File: src/rtl/bcsa_pkg.sv
// rtl/bcsa_pkg.sv - shared types and constants for the bcsa error-recovery unit
//
// Purpose: FSM state type, default geometry and stats counter width used by
//          bcsa_err_recover and its block adder.
// Ports:   none (package).

package bcsa_pkg;

  typedef enum logic [1:0] {
    IDLE = 2'd0,
    RUN  = 2'd1,
    DONE = 2'd2
  } bcsa_state_t;

  localparam int BCSA_BLK    = 8;
  localparam int BCSA_WIDTH  = 32;
  localparam int BCSA_STAT_W = 16;

endpackage

File: src/rtl/bcsa_blk_add.sv
// rtl/bcsa_blk_add.sv - combinational BLK-bit adder with carry-in and carry-out
//
// Purpose: one block of the exact ripple recomputation; time-multiplexed by
//          the top across all blocks.
// Ports:   a, b   in  BLK  block operands
//          cin    in  1    carry into the block
//          sum    out BLK  block sum
//          cout   out 1    carry out of the block

module bcsa_blk_add #(
  parameter int BLK = 8
) (
  input  logic [BLK-1:0] a,
  input  logic [BLK-1:0] b,
  input  logic           cin,
  output logic [BLK-1:0] sum,
  output logic           cout
);

  logic [BLK:0] full;

  assign full = {1'b0, a} + {1'b0, b} + {{BLK{1'b0}}, cin};
  assign sum  = full[BLK-1:0];
  assign cout = full[BLK];

endmodule

File: src/rtl/bcsa_err_recover.sv
// rtl/bcsa_err_recover.sv - sequential exact-sum recovery for block-carry-speculative adders
//
// Purpose: accepts a, b and the speculative adder's approx_sum, recomputes the
//          exact sum one BLK-bit block per cycle with a registered ripple carry,
//          and reports exact_sum, err_flag and a per-block mismatch mask.
// Ports:   clk, rst (async, active-high)
//          in_valid/in_ready, a, b, approx_sum       operand handshake
//          out_valid/out_ready, exact_sum, err_flag,
//          err_blocks                                result handshake
//          stat_clr, stat_ops, stat_errs             only with BCSA_ERR_STATS_EN
// Macro:   BCSA_ERR_STATS_EN adds saturating operation/error counters.

module bcsa_err_recover
  import bcsa_pkg::*;
#(
  parameter  int WIDTH = BCSA_WIDTH,
  parameter  int BLK   = BCSA_BLK,
  localparam int NBLK  = WIDTH / BLK
) (
  input  logic             clk,
  input  logic             rst,
  input  logic             in_valid,
  output logic             in_ready,
  input  logic [WIDTH-1:0] a,
  input  logic [WIDTH-1:0] b,
  input  logic [WIDTH:0]   approx_sum,
  output logic             out_valid,
  input  logic             out_ready,
  output logic [WIDTH:0]   exact_sum,
  output logic             err_flag,
  output logic [NBLK-1:0]  err_blocks
`ifdef BCSA_ERR_STATS_EN
  ,
  input  logic                   stat_clr,
  output logic [BCSA_STAT_W-1:0] stat_ops,
  output logic [BCSA_STAT_W-1:0] stat_errs
`endif
);

  generate
    if ((WIDTH % BLK) != 0 || WIDTH < BLK) begin : g_bad_geometry
      $error("bcsa_err_recover: WIDTH must be a nonzero multiple of BLK");
    end
  endgenerate

  localparam int KW = (NBLK > 1) ? $clog2(NBLK) : 1;

  bcsa_state_t      state;
  logic [WIDTH-1:0] a_r;
  logic [WIDTH-1:0] b_r;
  logic [WIDTH:0]   approx_r;
  logic [KW-1:0]    k;
  logic             carry;

  int               base;
  logic [BLK-1:0]   blk_sum;
  logic             blk_cout;
  logic             blk_mis;
  logic             cout_mis;
  logic             last_blk;

  assign in_ready  = (state == IDLE);
  assign out_valid = (state == DONE);

  assign base     = int'(k) * BLK;
  assign last_blk = (k == KW'(NBLK - 1));

  bcsa_blk_add #(.BLK(BLK)) u_blk_add (
    .a    (a_r[base +: BLK]),
    .b    (b_r[base +: BLK]),
    .cin  (carry),
    .sum  (blk_sum),
    .cout (blk_cout)
  );

  assign blk_mis  = (blk_sum != approx_r[base +: BLK]);
  // The carry-out bit of the whole sum is folded into the top block's flag.
  assign cout_mis = (blk_cout != approx_r[WIDTH]);

  always_ff @(posedge clk or posedge rst) begin
    if (rst) begin
      state      <= IDLE;
      a_r        <= '0;
      b_r        <= '0;
      approx_r   <= '0;
      k          <= '0;
      carry      <= 1'b0;
      exact_sum  <= '0;
      err_blocks <= '0;
      err_flag   <= 1'b0;
    end else begin
      case (state)
        IDLE: begin
          if (in_valid) begin
            a_r        <= a;
            b_r        <= b;
            approx_r   <= approx_sum;
            k          <= '0;
            carry      <= 1'b0;
            exact_sum  <= '0;
            err_blocks <= '0;
            err_flag   <= 1'b0;
            state      <= RUN;
          end
        end
        RUN: begin
          exact_sum[base +: BLK] <= blk_sum;
          carry                  <= blk_cout;
          err_blocks[k]          <= blk_mis;
          k                      <= k + 1'b1;
          if (last_blk) begin
            exact_sum[WIDTH]       <= blk_cout;
            err_blocks[NBLK-1]     <= blk_mis | cout_mis;
            // Lower mask bits are already final; the top bit is still clear here.
            err_flag               <= (|err_blocks) | blk_mis | cout_mis;
            state                  <= DONE;
          end
        end
        DONE: begin
          if (out_ready) state <= IDLE;
        end
        default: state <= IDLE;
      endcase
    end
  end

`ifdef BCSA_ERR_STATS_EN
  logic handshake;
  assign handshake = (state == DONE) && out_ready;

  always_ff @(posedge clk or posedge rst) begin
    if (rst) begin
      stat_ops  <= '0;
      stat_errs <= '0;
    end else if (stat_clr) begin
      stat_ops  <= '0;
      stat_errs <= '0;
    end else if (handshake) begin
      if (stat_ops != '1) stat_ops <= stat_ops + 1'b1;
      if (err_flag && stat_errs != '1) stat_errs <= stat_errs + 1'b1;
    end
  end
`endif

endmodule

File: config.mk
export PLATFORM = ihp-sg13g2
export DESIGN_NAME = bcsa_err_recover
export DESIGN_NICKNAME = d
export VERILOG_FILES = /design/src/rtl/bcsa_pkg.sv /design/src/rtl/bcsa_blk_add.sv /design/src/rtl/bcsa_err_recover.sv
export SDC_FILE = /design/constraint.sdc
export NUM_CORES = 1
export LEC_CHECK = 0
export BUFFER_PORTS_ARGS = -buffer_cell sg13g2_buf_2
export CORE_MARGIN = 25
export CORE_UTILIZATION = 59
export CTS_CLUSTER_SIZE = 8
export DETAILED_ROUTE_END_ITERATION = 12
export PLACE_DENSITY = 0.89
export SLEW_MARGIN = 20
export SYNTH_ARGS = -nofsm -noshare
export SYNTH_HDL_FRONTEND = slang
export SYNTH_SLANG_ARGS = --single-unit
File: constraint.sdc
create_clock -name clk -period 6.7 [get_ports clk]
set_clock_uncertainty 0.05 [all_clocks]
set_input_delay 0.67 -clock clk [delete_from_list [all_inputs] [get_ports clk]]
set_output_delay 0.67 -clock clk [all_outputs]
set_load 0.01 [all_outputs]
== After elaboration in Yosys (flattened, before gate mapping) ==
Cells that the tools add are included.

* Logic and storage cells: 59
* Output and inout port bits: 40
* Bits in registers: 140

* Add/sub/neg operators: 4
* Reduce and logical (&&, ||, !) cells: 8
* Bitwise gates (word level): 3
* Mux-type cells: 20
* Equal/unequal tests: 8
* $lt $le $gt $ge: 2
* Shift-type cells: 5

{| class="wikitable"
|+ Operators with widths
! kind !! number
|-
| $pmux W33 S2 || 1
|-
| $shiftx A32 B6 Y8 || 2
|-
| $bwmux W33 || 1
|-
| $mux W33 || 1
|-
| $neg A5 Y33 || 1
|-
| $shift A8 B33 Y33 const A || 1
|-
| $shiftx A33 B6 Y8 || 1
|-
| $shiftx A8 B33 Y33 || 1
|-
| $add A8 B8 Y9 || 1
|-
| $add A9 B1 Y9 || 1
|-
| $mux W2 || 4
|-
| $ne A8 B8 Y1 || 1
|-
| $pmux W4 S2 || 1
|-
| $pmux W2 S3 || 1
|-
| $reduce_and A3 Y1 || 2
|-
| $mux W1 || 5
|-
| $bwmux W4 || 1
|-
| $eq A2 B2 Y1 const B || 2
|-
| $mux W4 || 1
|-
| $ne A2 B2 Y1 const B || 2
|-
| $pmux W1 S2 || 2
|-
| $pmux W2 S2 || 1
|-
| $reduce_and A2 Y1 || 2
|-
| $reduce_or A4 Y1 || 1
|-
| 11 further kinds || 13
|}

== Longest topological paths before layout ==
Gate-level depths: netlist of run 1.

* Depth after elaboration: 8
* Mapped depth: 11

== By module ==
From an unflattened synthesis of run 1, not the netlist that was laid out.

* Cells, all modules: 498
* Area total of the unflattened synthesis: 11,910.4 µm²

{| class="wikitable"
|+ By module, submodules not included
! module !! area an instance (µm²) !! cells an instance !! instances !! sequential area each (µm²)
|-
| bcsa_err_recover || 11,083.1 || 417 || 1 || 6,858.4
|-
| bcsa_blk_add || 827.3 || 81 || 1 || 0.0
|}

== Least setup slack after synthesis of run 1 ==
Ideal clock, no wire load.

* Path type: reg2reg
* From: register k[0]
* To: register err_blocks[3]
* Buffers on the path: 2
* Cell stages (with the launch flop): 12
* Library setup time: 0.135 ns
* Clock period less this slack: 2.078 ns
* Slack: 4.622 ns
* Data arrival time: 1.894 ns
* Cells stage by stage: dfrbpq_1 > buf_16 > mux4_1 > o21ai_1 > a21o_2 > and3_1 > buf_4 > xnor2_1 > xor2_1 > nand4_1 > nor4_2 > a22oi_1

* Longest elaborated chain between the ends: 7

{| class="wikitable"
|+ RTL lines
! item !! RTL line !! RTL
|-
| start: declaration || bcsa_err_recover.sv:52 || <nowiki>logic [KW-1:0] k;</nowiki>
|-
| start signal: assignment || bcsa_err_recover.sv:110 || <nowiki>k <= k + 1'b1;</nowiki>
|-
| $shiftx A32 B6 Y8 (tied with other cells) || bcsa_err_recover.sv:69 || <nowiki>.a (a_r[base +: BLK]),</nowiki>
|-
| $add A8 B8 Y9 / $logic_and A1 B1 Y1 (equally long branches) || bcsa_blk_add.sv:22, bcsa_err_recover.sv:109 ||
|-
| $add A9 B1 Y9 / $mux W1 (equally long branches) || bcsa_blk_add.sv:22, bcsa_err_recover.sv:109 ||
|-
| $ne A8 B8 Y1 (tied with other cells) || bcsa_err_recover.sv:76 || <nowiki>assign blk_mis = (blk_sum != approx_r[base +: BLK]);</nowiki>
|-
| $bwmux W4 / $or A1 B1 Y1 (equally long branches) || bcsa_err_recover.sv:109, bcsa_err_recover.sv:113 ||
|-
| $mux W1 (*) || bcsa_err_recover.sv:111 || <nowiki>if (last_blk) begin</nowiki>
|-
| $pmux W4 S2 (*) || bcsa_err_recover.sv:92 || <nowiki>case (state)</nowiki>
|-
| end signal: indexed assignment || bcsa_err_recover.sv:109 || <nowiki>err_blocks[k] <= blk_mis;</nowiki>
|-
| end signal: indexed assignment || bcsa_err_recover.sv:113 || <nowiki>err_blocks[NBLK-1] <= blk_mis | cout_mis;</nowiki>
|-
| end: declaration || bcsa_err_recover.sv:31 || <nowiki>output logic [NBLK-1:0] err_blocks</nowiki>
|}

Every way passes the cells marked *; elsewhere a longest branch is shown, timed or not.
A chain may end at the register's enable or synchronous reset.

== Final worst setup path of run 1 ==
Same ends and word-level chain as after synthesis.

==> results summary, run 1 <==
The via count of the first global-routing pass came to 4965. Setup repair after global routing left no endpoint under its margin. The flow ran to the end, but the final reports show violations. The final routed wirelength across all metal layers came out at 25500 um. The placeable core area is 0.0190 sq mm. The worst slew margin relative to its limit is 83.5%. The number of top-level pins came out at 141. The minimum clock period after layout is 3010 ps. For the pin with the worst max-slew slack, the measured transition is 415 ps. In this run the worst hold path is classified as register to register. The count of TritonRoute iterations in the first routing pass came out at 5. Across all layers, the routed design uses 4678 vias.

In this run, post-CTS repair resized a total of 0 instances. Counting flops and latches in the post-synthesis netlist gives 140. The die span in x came out at 190 um. The maximum clock frequency is 333 MHz. The residual antenna-violating net count after detailed routing is 0.

The area growth from synthesis to layout came out at 25.6%. The clock tree from TritonCTS is done. The total clock buffers created by CTS came out at 49. The standard-cell row count came out at 36. 0 antenna diodes ended up in the layout. Counting instances, the worst hold path has a depth of 2. The CTS clock-pin slew for the worst setup and hold paths is 30 ps. The mapped cell area is 0.0116 sq mm. The detailed-route vias per instance came out at 6.57. The clock latency of the later-clocked register in the worst-skew pair came out at 370 ps. The total number of nets in the final design came out at 803. The final-report max-slew violation count is 0. The synthesized net count came out at 585. Clock tree synthesis found a total of 140 sinks. The number of cells produced by synthesis is 484. The netlist uses 29 different library cells. The critical path start-end classification is register to register.

The floorplan die height came out at 190 um. During placement, the flow inserted port buffers numbering 140. The first global-routing pass estimated 38300 um of wire. The sequential area share after synthesis came out at 59.0%.

The final count of hold timing violations came out at 0. The number of hold buffers added after CTS was 0. The cell count after placement came out at 651. The starting utilization of the core area is 61.1%. STA classifies the critical path endpoint as a register. The buffers inserted during post-CTS setup optimization came out at 0.

The half-perimeter wire length after detailed placement is 19600 um. The count of max-cap constraint violations came out at 0. The sum of overflow across all layers after global routing came out at 0. The warning count from the yosys run is 1.

The required time at the endpoint of the critical path came out at 6880 ps. Setup violations remaining at the end of the flow were counted as 0. The filler cell count came out at 699. The number of antenna violations at the first check in global routing came out at 0. The final reports fail on max-fanout violations. The post-route netlist has 27.0% of its cells at a drive strength greater than 1. The number of max-fanout violations in the final report came out at 1.

The critical path startpoint category is a register. The average wire length per cell after detail routing is 35.8 um. The starting DRC count in detailed routing is 274. The buffer depth of the longest clock path is 3.

For the final routed database, the setup TNS stands at 0 ps. Counting cells, the worst reg-to-reg path comes to 11. The global routing usage summed across all routing layers came out at 9.50%. The arrival time at the worst endpoint came out at 3190 ps. The DRC violation count after routing came out at 0. Of all nets on the critical path, the largest fanout is 7. Among all flip-flop cells after synthesis, the most frequent one is dfrbpq_1. The die covers 0.0362 sq mm. The fraction of the cycle the final worst path needs is 44.9%.

The weighted congestion at the end of routability-driven global placement came out at 0.549. The largest individual stage delay along the critical path comes from the cell mux4_1. Clock tree synthesis selected as its root buffer the cell buf_8.

Traced cell by cell, the critical path runs through buf_1 -> buf_1 -> mux4_1 -> a22oi_1 -> a21o_2 -> and3_1 -> xnor2_1 -> xor2_1 -> nand4_1 -> nor4_2 -> a22oi_1. In this design, the stage delay of the slowest critical-path cell is 380 ps. Entering global routing, the biggest net connects 17 pins.

The post-layout instance count excluding filler cells came out at 712. Averaged over all synthesized cells, the footprint is 24.0 sq um. The number of tap cells inserted came out at 0. The H-tree depth is 5.
final timing paths:
path | endpoint | from | slack, ps
setup / recovery | err_blocks[3]$_DFFE_PP0P_ | k[0]$_DFFE_PP0P_ | 3690
setup reg to reg | err_blocks[3]$_DFFE_PP0P_ | k[0]$_DFFE_PP0P_ | 3690
min in group asynchronous | approx_r[9]$_DFFE_PP0P_ | rst | 560
hold reg to reg | exact_sum[23]$_DFFE_PP0P_ | exact_sum[23]$_DFFE_PP0P_ | 230
max in group asynchronous | b_r[9]$_DFFE_PP0P_ | rst | 4780
hold / removal | exact_sum[23]$_DFFE_PP0P_ | exact_sum[23]$_DFFE_PP0P_ | 230
metal layers:
layer   up-vias  share of wire (%)  wire (um)  GRT usage (%)
Metal5        -                  0          0              0
Metal4        0                2.7        689              0
Metal3      119                 42      10700           14.2
Metal2     2234                 55      14000           25.0
Metal1     2325                  -          -              -
flip-flops by register name, summed over array words and instances, names as in the netlist:
signal and count:
a_r 32, approx_r 33, b_r 32, carry 1, err_blocks 4, err_flag 1
exact_sum 33, k 2, state 2
worst max-delay path, delay by kind of cell (launching register included):
| kind | cells | cell delay (ps) |
|---|---|---|
| AOI/OAI and AO/OA | 3 | 460 |
| muxes | 1 | 380 |
| buffers and inverters | 2 | 610 |
| DFF | 1 | 260 |
| xor gates and xnor gates | 2 | 500 |
| and+or+nand+nor | 3 | 610 |
kinds of logic (layout without fill, tap and decap cells):
logic type      after synthesis  count (layout)  share of synthesized area [%]
mux                         121             121                           23.0
buf+inv                      37             265                           2.73
simple gates                 98              98                           7.10
xor+xnor                     21              21                           2.62
compound gates               67              67                           5.52
flops                       140             140                           59.0
cells in the mapped netlist (all sizes together), types with 3 or more instances:
cell / n / area, sq um
and2: 7 / 63.5
a22oi: 7 / 75.9
or2: 4 / 36.3
a21o: 5 / 67.1
and3: 3 / 38.1
mux4: 24 / 914
o21ai: 49 / 445
dfrbpq: 140 / 6860
xor2: 11 / 160
inv: 7 / 38.1
buf: 30 / 279
nand4: 3 / 32.7
nand2: 57 / 414
nor4: 4 / 54.4
a21oi: 6 / 54.4
mux2: 97 / 1760
nand3: 3 / 27.2
nor2: 7 / 50.8
xnor2: 10 / 145
metrics by stage:
stage | hold slack (ps) | instance area, sq um | worst slack (ps) | utilization (%)
final | 232 | 14600 | 3690 | 76.8
after CTS | 235 | 14600 | 3740 | 76.8
after global routing | 248 | 14600 | 3540 | 76.8
after floorplan | 238 | 11600 | 3380 | -
after detailed placement | 228 | 13000 | 3760 | 68.5
after global placement | 221 | 13000 | 3940 | 68.5
layout by cell type (no fill, tap or decap), types with 6 or more instances in the layout:
| cell | n |
|---|---|
| a21oi_1 | 6 |
| a22oi_1 | 7 |
| and2_1 | 7 |
| buf_1 | 57 |
| buf_16 | 16 |
| buf_2 | 140 |
| buf_8 | 33 |
| dfrbpq_1 | 140 |
| inv_1 | 19 |
| mux2_1 | 97 |
| mux4_1 | 24 |
| nand2_1 | 57 |
| nor2_1 | 7 |
| o21ai_1 | 49 |
| xnor2_1 | 10 |
| xor2_1 | 11 |
layout make-up:
class                   count  area, sq um  area share, %
clock inverters            12         65.3          0.447
multi-input cells         307         4450           30.5
clock buffers              49         1500           10.3
inverters                   7         38.1          0.261
flip-flops and latches    140         6860           47.0
repair buffers            197         1680           11.5
Power of run 1 is not shown: default switching activity piles up to over one toggle a cycle in this logic, so the estimate is an artifact.
==> run 2: changes to the inputs <==
--- a/config.mk
+++ b/config.mk
@@ -7,10 +7,10 @@
 export LEC_CHECK = 0
 export BUFFER_PORTS_ARGS = -buffer_cell sg13g2_buf_2
 export CORE_MARGIN = 25
-export CORE_UTILIZATION = 59
+export CORE_UTILIZATION = 50
 export CTS_CLUSTER_SIZE = 8
 export DETAILED_ROUTE_END_ITERATION = 12
-export PLACE_DENSITY = 0.89
+export PLACE_DENSITY = 0.8
 export SLEW_MARGIN = 20
 export SYNTH_ARGS = -nofsm -noshare
 export SYNTH_HDL_FRONTEND = slang
==> constraint.sdc (replaced) <==
create_clock -name clk -period 2.5 [get_ports clk]
set_clock_uncertainty 0.05 [all_clocks]
set_input_delay 0.25 -clock clk [delete_from_list [all_inputs] [get_ports clk]]
set_output_delay 0.25 -clock clk [all_outputs]
set_load 0.01 [all_outputs]
==> run 2 against run 1 <==
Against the previous run: the flow still finishes with violations (max-fanout violations); largest cell class unchanged; global-route usage decreased by 1.3 points; critical path type unchanged; flip-flop and latch count did not move; sequential share of layout area shrank 1.3 points.
==> results summary, run 2 (synthesis results as in run 1) <==
During placement, the flow inserted port buffers numbering 140. In this run the most critical hold path is launched from approx_sum[9]. The worst register-to-register path ends at err_blocks[2]$_DFFE_PP0P_. Across every metal layer, demand over resource in global routing totals 8.16%. The arrival time at the worst endpoint is 2500 ps. The number of tap cells inserted is 0.

The count of max-cap constraint violations is 0. Global routing used 0.422% of the available Metal4 tracks. The filler cell count came out at 947. The maximum clock frequency is 431 MHz. The worst reg-to-reg path cell count came out at 10. The sum of overflow across all layers after global routing is 0. TritonCTS built the clock tree. The final layout contains routed wiring with a total length of 25500 um. The die footprint is 0.0410 sq mm. The worst path uses 92.9% of the clock period.

The half-perimeter wire length after detailed placement is 19200 um. The buffers inserted during post-CTS setup optimization is 0. The final-report max-slew violation count came out at 0. The total number of clock tree sinks is 140.

The number of max-fanout violations in the final report was 1. The slew at the pin with the worst max-slew slack came out at 407 ps. The detailed-route vias per instance came out at 6.28. The count of TritonRoute iterations in the first routing pass came out at 4. After global routing, the most crowded layer is Metal2. The total clock buffers created by CTS came out at 49.

The startpoint of the lowest-slack register-to-register path is k[0]$_DFFE_PP0P_. The run finished, with violations left. The final count of hold timing violations is 0.

The placeable core area is 0.0224 sq mm. The floorplan has 39 rows. The final-report setup violation count came out at 0. Clock tree synthesis selected as its root buffer the cell buf_8.

Leaving out fill and tap cells, the most frequent cell in the layout is buf_2. The sequential standard cell area is 0.00686 sq mm. STA classifies the critical path endpoint as a register. Counting along the longest clock path gives a buffer depth of 3. Global routing used 20.8% of the available Metal2 tracks.

The required time at the endpoint of the critical path came out at 2680 ps. The total inserted antenna cells is 0. Setup repair after global routing left no endpoint under its margin.

The ratio of cells with drive above 1 in the final layout came out at 26.5%. In the layout the commonest cells are 142 x buf_2, 140 x dfrbpq_1, 97 x mux2_1. The die span in x is 202 um.

The residual antenna-violating net count after detailed routing came out at 0. The number of antenna violations at the first check in global routing is 0. The initial utilization of the core area, before any placement, comes to 52.0%.

The DRC violation count after routing came out at 0. In the final layout, the registers with the most flip-flops are approx_r x33, exact_sum x33. The floorplan step set the die height to 202 um. The setup slack of the worst register-to-register path is 180 ps. For hold timing, the worst endpoint is approx_r[9]$_DFFE_PP0P_. The number of top-level pins came out at 141.

The multi-input logic area is 0.00445 sq mm. In this run, the number of DRC markers left after iteration 0 of detailed routing was 257. The worst hold path passes through 2 cells.

The area growth from synthesis to layout is 29.2%. The weighted congestion at the end of routability-driven global placement is 0.548. The min-delay analysis places its worst path in the category input pin to register. The H-tree depth came out at 5. The maximum fanout along the worst path came out at 8. Dividing the detail-routed wire length by the instance count gives 34.5 um.

STA classifies the critical path startpoint as a register. Clock-pin slew was measured on the worst setup and hold paths at 30 ps. The via count of the first global-routing pass was 4974.

The checks that failed: max-fanout violations. The final layout contains 831 nets. The global routing Metal3 resource utilization came out at 12.4%. The minimum clock period after layout is 2320 ps. The first-pass GRT wire length is 37900 um. The final route contains 4647 vias. The worst slew margin relative to its limit came out at 83.8%. Entering global routing, the biggest net connects 17 pins. The critical path in this run is classified as register to register. The final total negative setup slack is 0 ps. For the worst-skew pair, the clock arrives at the later sink with an insertion delay of 370 ps.
-- run 2: changes by cell type in the layout (fill, tap and decap cells not counted) --
| cell | delta |
|---|---|
| buf_1 | +2 |
| buf_2 | +2 |
| buf_4 | +1 |
| dlygate4sd3_1 | +23 |
| inv_1 | -1 |
| inv_2 | +1 |
-- run 2: final cells by class --
class,count,share of cell area [%]
Multi-Input combinational cell,307,29.6
Timing Repair Buffer,225,14.0
Sequential cell,140,45.7
Inverter,7,0.266
Clock inverter,12,0.435
Clock buffer,49,10.0
-- run 2: worst max-delay path by stage --
stage / cells past startpoint / endpoint / from / slack [ps]
floorplan: 11 / err_blocks[3]$_DFFE_PP0P_ / k[0]$_DFFE_PP0P_ / 420
global placement: 9 / err_blocks[3]$_DFFE_PP0P_ / k[0]$_DFFE_PP0P_ / 360
detailed placement: 10 / err_blocks[2]$_DFFE_PP0P_ / k[0]$_DFFE_PP0P_ / 210
CTS: 10 / err_blocks[2]$_DFFE_PP0P_ / k[1]$_DFFE_PP0P_ / 200
global route: 10 / err_blocks[3]$_DFFE_PP0P_ / k[0]$_DFFE_PP0P_ / 20
finish: 10 / err_blocks[2]$_DFFE_PP0P_ / k[0]$_DFFE_PP0P_ / 180
-- run 2: per-layer routing --
metal | up-vias | routed length, um
Metal1 | 2376 | -
Metal4 | 0 | 624
Metal2 | 2195 | 14000
Metal3 | 76 | 10900
Metal5 | - | 0
-- run 2: metrics by stage --
stage | setup WS [ps] | cells | hold WS (ps) | cell area, sq um | utilization (%)
2_1_floorplan | 422 | 484 | 238 | 11600 | -
3_3_place_gp | 358 | 656 | 221 | 13100 | 58.5
3_5_place_dp | 212 | 656 | 227 | 13100 | 58.5
4_1_cts | 201 | 717 | 1.23 | 14600 | 65.5
5_1_grt | 21.8 | 740 | -3.69 | 15000 | 67.2
6_report | 178 | 740 | 26.1 | 15000 | 67.2
-- run 2: worst max-delay path, stage by stage (launching register included) --
cell	delay (ps)
dfrbpq_1	370
buf_1	230
mux4_1	320
o21ai_1	60
a21o_2	100
nand4_1	230
and4_1	160
nor4_1	180
nand3_1	130
nor4_2	230
o21ai_1	130
-- run 2: timing repair --
| item | 4_1_cts | 5_1_grt |
|---|---|---|
| hold buffers | 0 | 23 |
| gates resized for setup | 0 | 0 |
| endpoints found under the hold margin | 0 | 23 |
Power of run 2 is left out for the same reason.
==> run 3: changes to the inputs <==
--- a/config.mk
+++ b/config.mk
@@ -5,6 +5,7 @@
 export SDC_FILE = /design/constraint.sdc
 export NUM_CORES = 1
 export LEC_CHECK = 0
+export ABC_AREA = 1
 export BUFFER_PORTS_ARGS = -buffer_cell sg13g2_buf_2
 export CORE_MARGIN = 25
 export CORE_UTILIZATION = 50
@@ -14,4 +15,5 @@
 export SLEW_MARGIN = 20
 export SYNTH_ARGS = -nofsm -noshare
 export SYNTH_HDL_FRONTEND = slang
+export SYNTH_HIERARCHICAL = 1
 export SYNTH_SLANG_ARGS = --single-unit
==> run 3 against run 2 <==
Against the previous run: utilization decreased by 2.2 points; die area increased by 1.5%; highest routed layer is now Metal5; synthesized area increased by 2.0%; the flow still finishes with violations (max-fanout violations); clock-buffer cell count unchanged; via count increased by 11%; final cell count increased by 14%; largest cell class unchanged.
==> results summary, run 3 <==
The worst hold slack came out at 22.1 ps. The worst slew margin relative to its limit is 85.3%. The post-synthesis area per instance came out at 20.1 sq um. The final-report max-slew violation count is 0. Routability-driven placement finished with a final weighted congestion of 0.564. The maximum fanout along the worst path is 8. The end-of-flow core utilization came out at 64.9%.

Counting every sink on the clock net gives 140. The H-tree depth came out at 5. The residual antenna-violating net count after detailed routing came out at 0. The tool flagged a number of max-cap violations equal to 0. The final total negative setup slack is 0 ps. The global routing usage summed across all routing layers came out at 8.58%. The final routed wirelength across all metal layers is 27200 um. The checks that failed: max-fanout violations.

The half-perimeter wire length after detailed placement is 20900 um. The final count of hold timing violations is 0. The via count of the first global-routing pass is 5464.

Entering global routing, the biggest net connects 17 pins. The die span in x came out at 204 um. Of the cells placed in the final design, the portion with a size suffix greater than 1 is 30.0%.

Input and output buffers added on the ports amount to 140. After synthesis, the most frequently instantiated cells are 140 x dfrbpq_1, 106 x nand2_1, 95 x mux2_1, 39 x nand2_2, 39 x o21ai_1. The placeable core area came out at 0.0232 sq mm. The area growth from synthesis to layout is 26.8%.

The slew at the pin with the worst max-slew slack is 369 ps. The floorplan has 40 rows. The starting DRC count in detailed routing is 235. The minimum clock period after layout came out at 2300 ps.

The post-synthesis register bit count came out at 140. The mapped cell area is 0.0119 sq mm. The arrival time at the worst endpoint is 2500 ps. For this design the top-level I/O count stands at 141. CTS placed an instance of buf_8 at the clock tree root. Setup repair after global routing left no endpoint under its margin.

The library cell used most frequently in the layout, excluding fill and tap cells, is buf_2. For this run, the number of Yosys warnings is 4. The sum of overflow across all layers after global routing is 0.

The total inserted antenna cells is 0. For this run, the top clock speed supported by timing is 434 MHz. The number of tap cells inserted is 0. The die footprint is 0.0416 sq mm. Among all flip-flop cells after synthesis, the most frequent one is dfrbpq_1. The flow ran to the end, but the final reports show violations. The routed length on Metal2 came out at 13700 um.

The number of max-fanout violations in the final report is 1. The clock tree from TritonCTS is done. The CTS clock-pin slew for the worst setup and hold paths came out at 30 ps. The critical path start-end classification is register to register.

The largest total area in the synthesized netlist belongs to dfrbpq_1. The cell area after layout came out at 0.0150 sq mm. Setup violations remaining at the end of the flow were counted as 0.

Detailed routing placed a total of 12600 um of wire on Metal3. The cell with the most instances after synthesis is dfrbpq_1. The required time at the endpoint of the critical path is 2700 ps.

The detailed-route vias per instance is 6.08. The worst setup path is captured at a register. The average wire length per cell after detail routing is 32.2 um. The total number of vias is 5143.

The largest registers in the layout are approx_r x33, exact_sum x33. The synthesized net count came out at 692. In this run the worst hold path is classified as input pin to register. The starting utilization of the core area came out at 51.2%. Sequential elements use 57.8% of the synthesized area. Clock latency on the worst-skew pair, taken at its later pin, is 370 ps. For this run, the detailed router's first-pass iteration total came to 4. The floorplan die height came out at 204 um. The number of cells produced by synthesis is 591. In the final design database the tool counted 937 nets. The first-pass GRT wire length came out at 40200 um. The top-area cell type share of the netlist area came out at 57.8%. The top layer reached by signal wires is Metal5. STA classifies the critical path startpoint as a register.

The fraction of the cycle the final worst path needs came out at 92.1%. The top cell types in the final layout, fill and taps aside, are 143 x buf_2, 139 x dfrbpq_1, 106 x nand2_1. The total clock buffers created by CTS came out at 49.

The DRC violation count after routing is 0. The number of antenna violations at the first check in global routing is 0. The distinct cell type count after synthesis came out at 29.

Yosys attributes the largest share of cell area to dfrbpq_1 58%, mux2_1 15%, nand2_1 6.5%. The wire length on Metal4 came out at 954 um. The total placed instance area is 0.0133 sq mm. The buffer depth of the longest clock path came out at 3. The filler cell count came out at 1078.
==> run 3: cell types whose count changed in the layout (fill, tap and decap cells not counted), moves of 10 or more <==
| cell | change |
|---|---|
| a22oi_1 | +26 |
| dlygate4sd3_1 | -13 |
| inv_1 | +17 |
| mux4_1 | -24 |
| nand2_1 | +49 |
| nand2_2 | +39 |
| nand3_1 | +13 |
| nor2_1 | +14 |
| o21ai_1 | -10 |
==> run 3: timing repair <==
action | CTS | global route
hold buffers | 0 | 10
endpoints found under the hold margin | 0 | 10
setup buffers | 0 | 3
resized for setup | 0 | 1
setup endpoints to repair | 0 | 5
==> run 3: worst paths after layout <==
path | start | end | slack, ps | cells past startpoint
min | approx_sum[2] | approx_r[2]$_DFFE_PP0P_ | 20 | 3
min in group asynchronous | rst | exact_sum[7]$_DFFE_PP0P_ | 250 | 3
min reg2reg | exact_sum[12]$_DFFE_PP0P_ | exact_sum[12]$_DFFE_PP0P_ | 240 | 2
max reg2reg | k[1]$_DFFE_PP0P_ | err_flag$_DFFE_PP0P_ | 200 | 24
max | k[1]$_DFFE_PP0P_ | err_flag$_DFFE_PP0P_ | 200 | 24
max in group asynchronous | rst | a_r[26]$_DFFE_PP0P_ | 1540 | 5
==> run 3: final cells by class <==
class                           instances  area [sq um]  area share [%]
Inverter                               32           220            1.46
Sequential cell                       140          6860            45.6
Clock buffer                           49          1500            10.0
Timing Repair Buffer                  217          1930            12.8
Clock inverter                         12          65.3           0.435
Multi-Input combinational cell        396          4460            29.7
==> run 3: logic make-up (layout without fill, tap and decap cells) <==
family	after synthesis	count (layout)	synth area share, %
AND/OR/NAND/NOR	211	211	15.1
buffers and inverters	55	310	4.56
XOR/XNOR	13	13	1.59
AO/OA/AOI/OAI	77	77	6.39
multiplexers	95	95	14.5
flip-flops	140	140	57.8
==> run 3: per-layer routing <==
metal	track usage [%]	up-vias
Metal1	-	2607
Metal2	20.5	2416
Metal3	14.3	114
Metal4	0.116	6
Metal5	0	-
==> run 3: per-stage QoR <==
| stage | setup slack (ps) | cells |
|---|---|---|
| floorplan | 296 | 591 |
| global placement | 275 | 772 |
| detailed placement | 157 | 772 |
| CTS | 154 | 833 |
| global route | 10.7 | 846 |
| finish | 197 | 846 |
==> run 3: worst max-delay path, stage by stage (launching register included) <==
cell and delay, ps:
dfrbpq_2 270, inv_8 50, nor2_2 120, buf_1 180
a22oi_1 100, nand2_1 80, xor2_1 160, nand2_1 90
nand2_2 50, nand2_2 50, nand2_2 50, nand2_2 60
nand2b_2 40, nand3_1 100, nand2_2 60, nand2_2 50
nand2_2 30, nand2_1 40, inv_1 100, xnor2_1 130
nand2_2 70, nor2_2 70, nand3_1 90, nand2_2 50
nand2_1 40
Power of run 3 is left out for the same reason.
